File: config.mk
export PLATFORM = asap7
export DESIGN_NAME = uart_rx
export DESIGN_NICKNAME = d
export VERILOG_FILES = /design/src/rtl/uart_rx.sv
export SDC_FILE = /design/constraint.sdc
export NUM_CORES = 1
export LEC_CHECK = 0
export ABC_AREA = 1
export ABC_CLOCK_PERIOD_IN_PS = 650
export BUFFER_PORTS_ARGS = -buffer_cell BUFx4_ASAP7_75t_R
export CAP_MARGIN = 0
export CORE_ASPECT_RATIO = 1.25
export CORE_UTILIZATION = 63
export CORNER = TC
export DETAILED_ROUTE_END_ITERATION = 10
export PLACE_DENSITY_LB_ADDON = 0.15
export SLEW_MARGIN = 0
export SYNTH_ARGS = -nofsm -noshare
export SYNTH_HDL_FRONTEND = slang
export SYNTH_SLANG_ARGS = --single-unit
File: constraint.sdc
# times in ps, capacitances in fF
create_clock -name clk -period 650 [get_ports clk]
set_input_delay 32.5 -clock clk [delete_from_list [all_inputs] [get_ports clk]]
set_output_delay 32.5 -clock clk [all_outputs]
set_load 1 [all_outputs]
File: src/rtl/uart_rx.sv
// UART receiver: oversampled start-bit detection, mid-bit sampling of
// DATA_BITS data bits (LSB first) and one stop bit. Emits a one-cycle
// data_valid strobe for good frames and a one-cycle frame_err strobe
// when the stop bit is sampled low.
module uart_rx #(
    parameter int DATA_BITS  = 8,
    parameter int OVERSAMPLE = 16
) (
    input  logic                 clk,
    input  logic                 reset,
    input  logic                 tick,
    input  logic                 rx,
    output logic [DATA_BITS-1:0] data_out,
    output logic                 data_valid,
    output logic                 frame_err,
    output logic                 busy
);

    localparam int TW = $clog2(OVERSAMPLE);
    localparam int BW = $clog2(DATA_BITS);

    localparam logic [TW-1:0] HALF_LAST = TW'(OVERSAMPLE / 2 - 1);
    localparam logic [TW-1:0] FULL_LAST = TW'(OVERSAMPLE - 1);
    localparam logic [BW-1:0] BIT_LAST  = BW'(DATA_BITS - 1);

    typedef enum logic [1:0] {
        IDLE  = 2'd0,
        START = 2'd1,
        DATA  = 2'd2,
        STOP  = 2'd3
    } state_t;

    state_t               state;
    state_t               state_next;

    logic                 sync1;
    logic                 rxs;

    logic [TW-1:0]        tick_cnt;
    logic [BW-1:0]        bit_cnt;
    logic [DATA_BITS-1:0] shift_reg;

    logic                 half_hit;
    logic                 full_hit;
    logic                 last_bit;

    logic [DATA_BITS-1:0] data_out_next;
    logic                 data_valid_next;
    logic                 frame_err_next;
    logic                 busy_next;

    // Two-flop synchronizer; resets to the idle (high) line level.
    always_ff @(posedge clk or posedge reset) begin
        if (reset) begin
            sync1 <= 1'b1;
            rxs   <= 1'b1;
        end else begin
            sync1 <= rx;
            rxs   <= sync1;
        end
    end

    // Sample-point qualifiers, only meaningful on clocks carrying a tick.
    always_comb begin
        half_hit = tick && (tick_cnt == HALF_LAST);
        full_hit = tick && (tick_cnt == FULL_LAST);
        last_bit = (bit_cnt == BIT_LAST);
    end

    // FSM state register.
    always_ff @(posedge clk or posedge reset) begin
        if (reset) begin
            state <= IDLE;
        end else begin
            state <= state_next;
        end
    end

    // FSM next-state logic.
    always_comb begin
        state_next = state;
        case (state)
            IDLE: begin
                if (!rxs) begin
                    state_next = START;
                end else begin
                    state_next = IDLE;
                end
            end
            START: begin
                if (half_hit) begin
                    if (rxs) begin
                        state_next = IDLE;
                    end else begin
                        state_next = DATA;
                    end
                end else begin
                    state_next = START;
                end
            end
            DATA: begin
                if (full_hit && last_bit) begin
                    state_next = STOP;
                end else begin
                    state_next = DATA;
                end
            end
            STOP: begin
                if (full_hit) begin
                    state_next = IDLE;
                end else begin
                    state_next = STOP;
                end
            end
            default: begin
                state_next = IDLE;
            end
        endcase
    end

    // FSM output logic: next values of the registered outputs.
    always_comb begin
        data_valid_next = 1'b0;
        frame_err_next  = 1'b0;
        data_out_next   = data_out;
        case (state)
            STOP: begin
                if (full_hit) begin
                    if (rxs) begin
                        data_valid_next = 1'b1;
                        data_out_next   = shift_reg;
                    end else begin
                        frame_err_next  = 1'b1;
                    end
                end else begin
                    data_valid_next = 1'b0;
                    frame_err_next  = 1'b0;
                end
            end
            default: begin
                data_valid_next = 1'b0;
                frame_err_next  = 1'b0;
            end
        endcase
        busy_next = (state_next != IDLE);
    end

    // Registered outputs so downstream logic sees glitch-free strobes.
    always_ff @(posedge clk or posedge reset) begin
        if (reset) begin
            data_out   <= {DATA_BITS{1'b0}};
            data_valid <= 1'b0;
            frame_err  <= 1'b0;
            busy       <= 1'b0;
        end else begin
            data_out   <= data_out_next;
            data_valid <= data_valid_next;
            frame_err  <= frame_err_next;
            busy       <= busy_next;
        end
    end

    // Oversample counter, bit counter and shift register; advance on ticks only.
    always_ff @(posedge clk or posedge reset) begin
        if (reset) begin
            tick_cnt  <= TW'(0);
            bit_cnt   <= BW'(0);
            shift_reg <= {DATA_BITS{1'b0}};
        end else begin
            case (state)
                IDLE: begin
                    tick_cnt <= TW'(0);
                    bit_cnt  <= BW'(0);
                end
                START: begin
                    if (tick) begin
                        if (tick_cnt == HALF_LAST) begin
                            tick_cnt <= TW'(0);
                            bit_cnt  <= BW'(0);
                        end else begin
                            tick_cnt <= tick_cnt + TW'(1);
                        end
                    end
                end
                DATA: begin
                    if (tick) begin
                        if (tick_cnt == FULL_LAST) begin
                            tick_cnt  <= TW'(0);
                            // Right shift with new bit at the MSB rebuilds LSB-first data.
                            shift_reg <= {rxs, shift_reg[DATA_BITS-1:1]};
                            if (!last_bit) begin
                                bit_cnt <= bit_cnt + BW'(1);
                            end
                        end else begin
                            tick_cnt <= tick_cnt + TW'(1);
                        end
                    end
                end
                STOP: begin
                    if (tick) begin
                        if (tick_cnt == FULL_LAST) begin
                            tick_cnt <= TW'(0);
                        end else begin
                            tick_cnt <= tick_cnt + TW'(1);
                        end
                    end
                end
                default: begin
                    tick_cnt <= TW'(0);
                    bit_cnt  <= BW'(0);
                end
            endcase
        end
    end

endmodule
==> results.md, run 1 <==
* Status: completed
* Wirelength per Cell at 1.26 um
* Final instance area at 26.6 um2
* I/O pins at 15
* Vias in the first global route at 1,293
* PD cells at 5180 nW/um2
* # H-tree levels at 2
* Pwr Total at 0.138 mW
* Final #Nets at 205
* Part of the cycle the worst path needs at 44.1%
* Slew Limit Headroom at 68.5%
* Cell depth of the worst flop-to-flop path at 5
* Avg Cell Area, Syn at 0.144 um2
* Arr. time, crit path at 319 ps
* Seq cells post-synth at 30
* Mapped Area at 21.8 um2
* Commonest non-fill, non-tap cells in the layout: 30 x DFFASRHQNx1, 30 x TIEHIx1, 29 x INVx1
* Initial DRC count at 44
* Die Y at 8.58 um
* Placed cell area at 25.6 um2
* Gr ovfl total at 0
* Fillers at 164
* Dpl ws at 370 ps
* Share of post-route cells with drive strength above 1 at 21.3%
* Core ar. at 33.9 um2
* Cell Count, Final, Fillers Out at 250
* ANT nets after route at 0
* Leading area contributor after synthesis: DFFASRHQNx1
* Clock transition at path regs at 27 ps
* Die area at 62.4 um2
* Clk buf depth at 2
* GRT Overall Usage at 6.99%
* RSZ-0062 raised after global routing: no
* Port Buffers at 14
* Register-to-register setup slack at 363 ps
* Setup Skew at 3.27 ps
* Hold crit path type: primary input to async pin
* Worst path required time at 682 ps
* Layout area overhead at 21.7%
* # diodes at 0
* Number of vias per cell at 5.45
* Skew-Pair Late Insertion Delay at 49 ps
* Setup WS post-layout at 363 ps
* Crit start category: flip-flop
* Slowest cell delay on critical path at 88 ps
* Final Hold Vio Count at 0
* Final core occ at 78.3%
* Yosys top cell area share at 52.1%
* Remaining DRCs at 0
* Clk root buf: BUFx2
* Cell chain of the critical path: INVx2, NAND2x1, NOR2x1, NAND2x1, OA21x2
* Worst-margin pin slew at 101 ps
* WL final at 315 um
* Gate Count Post-Synth at 152
* Placed cell count at 240
* Detailed Place HPWL at 244 um
* Final setup fails at 0
* Setup crit end kind: flip-flop
* Period minus WS final at 287 ps
* VDD IR max at 2.01 mV
* Slew Limit Fails at 0
* Core Rows at 24
* CP max-delay cell: DFFASRHQNx1
* Initial core utilization at 64.3%
* Lkg Pwr at 19.0 nW
* Yosys cell types at 23
* Synth area leaders: DFFASRHQNx1 52%, NOR2x1 8.0%, OAI21x1 6.4%, INVx1 5.8%, AO21x1 4.0%
* DIE WIDTH at 7.27 um
* CTS buffer count at 5
* Max-cap violations at 0
* First-pass GRT wire length at 550 um
* CTS resizes at 0
* Routability Congestion at 0.494
* Setup TNS at 0 ps
* Critical Path Most Common Cell: NAND2x1
* DR vias at 1,362
* CTS tree: built
* DR pass1 iterations at 2
* Peak Freq at 3490 MHz
* Crit Path Class: flip-flop to flip-flop
* Worst hold slack at 20.2 ps
* Ys Warns at 1
* Register area share after synthesis at 52.1%
* Largest net degree at the start of global routing at 31
* CTS sink cnt at 30
* Critical Path Fanout Max at 11
-- logic make-up (layout without fill, tap and decap cells) --
kind of cell	count (synthesis)	in the layout	synth area share, %
simple gates	50	50	21.8
compound gates	36	36	17.6
buf+inv	35	56	8.34
flops	30	30	52.1
other cells	1	30	0.200
-- cells in the mapped netlist (all sizes together) --
cell        n
INV        31
DFFASRHQN  30
BUF         4
NAND3       1
NAND2       9
AND2        6
OAI21      12
TIEHI       1
AO21       11
OR3         5
OA21        5
NOR2       21
AO22        1
AOI21       7
OR2         1
AND3        6
NOR3        1
-- layer usage --
layer	vias to the layer above	track usage [%]	routed length (um)
M7	-	0	0
M6	0	0	0
M3	73	14.3	176
M4	13	3.04	24
M1	536	-	-
M5	0	2.81	9
M2	740	14.0	105
-- critical path: cells and delay by family, from the launching register on --
family / cells / cell delay, ps
AND/OR/NAND/NOR: 3 / 131
buffers and inverters: 1 / 25
flip-flops: 1 / 88
AO/OA/AOI/OAI: 1 / 25
-- final timing paths --
kind                           from            to
max                        state[1]  shift_reg[6]
min                           reset    data_valid
max reg2reg                state[1]  shift_reg[6]
min reg2reg                   sync1           rxs
max in group asynchronous     reset         sync1
min in group clk                 rx         sync1
-- where the power goes --
part           internal (mW)  switching (mW)  total, mW
clock                 0.0208          0.0175     0.0383
combinational         0.0161          0.0262     0.0423
sequential            0.0474         0.00975     0.0571
-- layout make-up --
type,instances,area [um2],share of cell area [%]
Clock buffer,8,0.816,3.07
Inverter,31,1.41,5.32
Multi-Input combinational cell,86,8.60,32.4
Sequential cell,30,11.4,42.8
Tap cell,48,1.40,5.27
Tie cell,30,1.31,4.94
Timing Repair Buffer,17,1.66,6.25
-- timing repair --
item	4_1_cts	5_1_grt
endpoints found under the setup margin	0	0
hold buffers	1	1
hold endpoints to repair	1	1
setup buffers	0	0
Power figures use the tool's default switching activity.
==> inputs of run 2 (changes only) <==
- ABC_AREA: 1 -> 0
- ABC_CLOCK_PERIOD_IN_PS: 650 -> 261
- CORE_UTILIZATION: 63 -> 53
- clock period: 650 -> 261 ps (I/O delays scaled with it)
==> run 2 against run 1 <==
  * Setup slack worse by 360 ps
  * Sequential share of layout area is 0.23 points lower
  * Clock skew is 0.86 ps higher
  * Die area is 10% higher
  * First-iteration DRC count is 43% lower
  * Register-to-register slack worse by 360 ps
  * Critical path type unchanged
==> results.md, run 2 <==
* Register-to-register setup slack at 5 ps (was 363 ps)
* Critical Path Fanout Max at 8 (was 11)
* Register area share after synthesis at 54.2% (was 52.1%)
* Post-synth top cells: 30 x DFFASRHQNx1, 30 x INVx1, 20 x OA21x2, 11 x OR3x1, 11 x OR4x1 (was 30 x DFFASRHQNx1, 29 x INVx1, 20 x NOR2x1, 12 x OAI21x1, 10 x AO21x1)
* ANT nets after route at 0 (unchanged)
* Hold crit path type: primary input to flip-flop (was primary input to async pin)
* Final setup fails at 0 (unchanged)
* Ys Warns at 1 (unchanged)
* Final #Nets at 207 (was 205)
* Worst path required time at 292 ps (was 682 ps)
* Worst hold slack at 7.87 ps (was 20.2 ps)
* Gate Count Post-Synth at 141 (was 152)
* Part of the cycle the worst path needs at 98.0% (was 44.1%)
* Max-cap violations at 0 (unchanged)
* DR vias at 1,429 (was 1,362)
* DIE WIDTH at 7.63 um (was 7.27 um)
* Crit Reg-Reg Startpoint: tick_cnt[0] (was state[1])
* Worst-margin pin slew at 117 ps (was 101 ps)
* CTS tree: built (unchanged)
* Pwr Total at 0.349 mW (was 0.138 mW)
* # diodes at 0 (unchanged)
* Core ar. at 37.5 um2 (was 33.9 um2)
* Peak Freq at 3910 MHz (was 3490 MHz)
* Crit. Startpoint: tick_cnt[0] (was state[1])
* Vias in the first global route at 1,373 (was 1,293)
* # H-tree levels at 2 (unchanged)
* Clk buf depth at 2 (unchanged)
* Gr ovfl total at 0 (unchanged)
* PD cells at 13,100 nW/um2 (was 5180 nW/um2)
* Hold Path Sink: tick_cnt[0]
* Arr. time, crit path at 287 ps (was 319 ps)
* Skew-Pair Late Insertion Delay at 51 ps (was 49 ps)
* Port Buffers at 14 (unchanged)
* VDD IR max at 4.98 mV (was 2.01 mV)
* Core Rows at 25 (was 24)
* Initial DRC count at 25 (was 44)
* CTS buffer count at 5 (unchanged)
* Routability Congestion at 0.486 (was 0.494)
* Period minus WS final at 256 ps (was 287 ps)
* Yosys cell types at 25 (was 23)
* Avg Cell Area, Syn at 0.149 um2 (was 0.144 um2)
* Ys async rst share at 100% (unchanged)
* Share of post-route cells with drive strength above 1 at 32.7% (was 21.3%)
* Wirelength per Cell at 1.52 um (was 1.26 um)
* Layout area overhead at 27.4% (was 21.7%)
* R2r endpoint: shift_reg[7] (was shift_reg[6])
* Slew Limit Headroom at 63.4% (was 68.5%)
* Setup crit end kind: flip-flop (unchanged)
* Clk root buf: BUFx2 (unchanged)
* Status: completed (unchanged)
* Cell depth of the worst flop-to-flop path at 6 (was 5)
* WL final at 383 um (was 315 um)
* Final core occ at 71.2% (was 78.3%)
* Slew Limit Fails at 0 (unchanged)
* GRT Overall Usage at 7.37% (was 6.99%)
* Number of vias per cell at 5.67 (was 5.45)
* Detailed Place HPWL at 285 um (was 244 um)
* Die Y at 9.03 um (was 8.58 um)
* Commonest non-fill, non-tap cells in the layout: 30 x INVx1, 30 x DFFASRHQNx1, 30 x TIEHIx1 (was 30 x DFFASRHQNx1, 30 x TIEHIx1, 29 x INVx1)
* CTS sink cnt at 30 (unchanged)
* Lkg Pwr at 18.2 nW (was 19.0 nW)
* Remaining DRCs at 0 (unchanged)
* Mapped Area at 21.0 um2 (was 21.8 um2)
* Leading area contributor after synthesis: DFFASRHQNx1 (unchanged)
* Most used DFF post-synth: DFFASRHQNx1 (unchanged)
* Crit Path Class: flip-flop to flip-flop (unchanged)
* Die area at 68.9 um2 (was 62.4 um2)
* Crit start category: flip-flop (unchanged)
* First-pass GRT wire length at 630 um (was 550 um)
* Hold depth at 3
* Synth area leaders: DFFASRHQNx1 54%, OA21x2 9.7%, INVx1 6.3%, OR4x1 5.4%, OR3x1 4.6% (was DFFASRHQNx1 52%, NOR2x1 8.0%, OAI21x1 6.4%, INVx1 5.8%, AO21x1 4.0%)
* Largest net degree at the start of global routing at 23 (was 31)
* Hold wc startpoint: tick
* DR pass1 iterations at 3 (was 2)
* I/O pins at 15 (unchanged)
* Yosys top cell area share at 54.2% (was 52.1%)
* Initial core utilization at 55.9% (was 64.3%)
* Setup Skew at 4.13 ps (was 3.27 ps)
* Final Hold Vio Count at 0 (unchanged)
* Seq cells post-synth at 30 (unchanged)
* Clock transition at path regs at 26 ps (was 27 ps)
## run 2: power by group
| group | internal, mW | switching (mW) | total (mW) |
|---|---|---|---|
| combinational | 0.0628 | 0.0669 | 0.130 |
| clock | 0.0323 | 0.0436 | 0.0759 |
| sequential | 0.126 | 0.0176 | 0.143 |
## run 2: kinds of logic after synthesis
kind of cell           count (synthesis)  synth area share (%)
other                                  1                 0.208
and+or+nand+nor                       47                  23.3
AOI/OAI and AO/OA                     27                  13.6
buffers and inverters                 36                  8.69
DFF                                   30                  54.2
## run 2: layout make-up
class	count	area, um2
timing repair buffer	32	2.92
multi-input combinational	74	7.81
tap	50	1.46
clock buffer	6	0.539
sequential	30	11.4
fill	199	10.8
tie	30	1.31
inverter	30	1.31
## run 2: routing by layer
metal / routed length, um / vias up / GRT usage [%]
M7: 0 / - / 0
M6: 0 / 0 / 0
M5: 17 / 0 / 3.72
M4: 25 / 21 / 2.34
M3: 218 / 71 / 15.9
M2: 122 / 774 / 13.9
M1: - / 563 / -
## run 2: timing repair
action / CTS / global route
gates resized for setup: 1 / 1
endpoints found under the hold margin: 10 / 1
pin swaps: 0 / 2
hold buffers: 5 / 1
endpoints found under the setup margin: 2 / 15
setup buffers: 0 / 1
## run 2: worst max-delay path by stage
| stage | cells after the start | endpoint |
|---|---|---|
| 6_report | 6 | shift_reg[7] |
| 5_1_grt | 6 | shift_reg[7] |
| 4_1_cts | 5 | bit_cnt[2] |
| 3_5_place_dp | 5 | state[0] |
| 3_3_place_gp | 5 | state[0] |
| 2_1_floorplan | 5 | data_out[4] |
## run 2: critical path: stages (launching register included)
cell,delay (ps)
DFFASRHQNx1,67
OR2x6,32
BUFx3,22
OR4x1,45
BUFx3,31
OA21x2,27
AOI21x1,12
## run 2: through the flow
| step | instances | setup slack, ps | TNS (ps) | area, um2 |
|---|---|---|---|---|
| after floorplan | 170 | 0.267 | 0 | 22.2 |
| final | 252 | 5.12 | 0 | 26.7 |
| after CTS | 250 | 5.06 | 0 | 26.5 |
| after detailed placement | 239 | 1.99 | 0 | 25.6 |
| after global routing | 252 | -0.240 | -0.240 | 26.7 |
| after global placement | 239 | 7.23 | 0 | 25.6 |
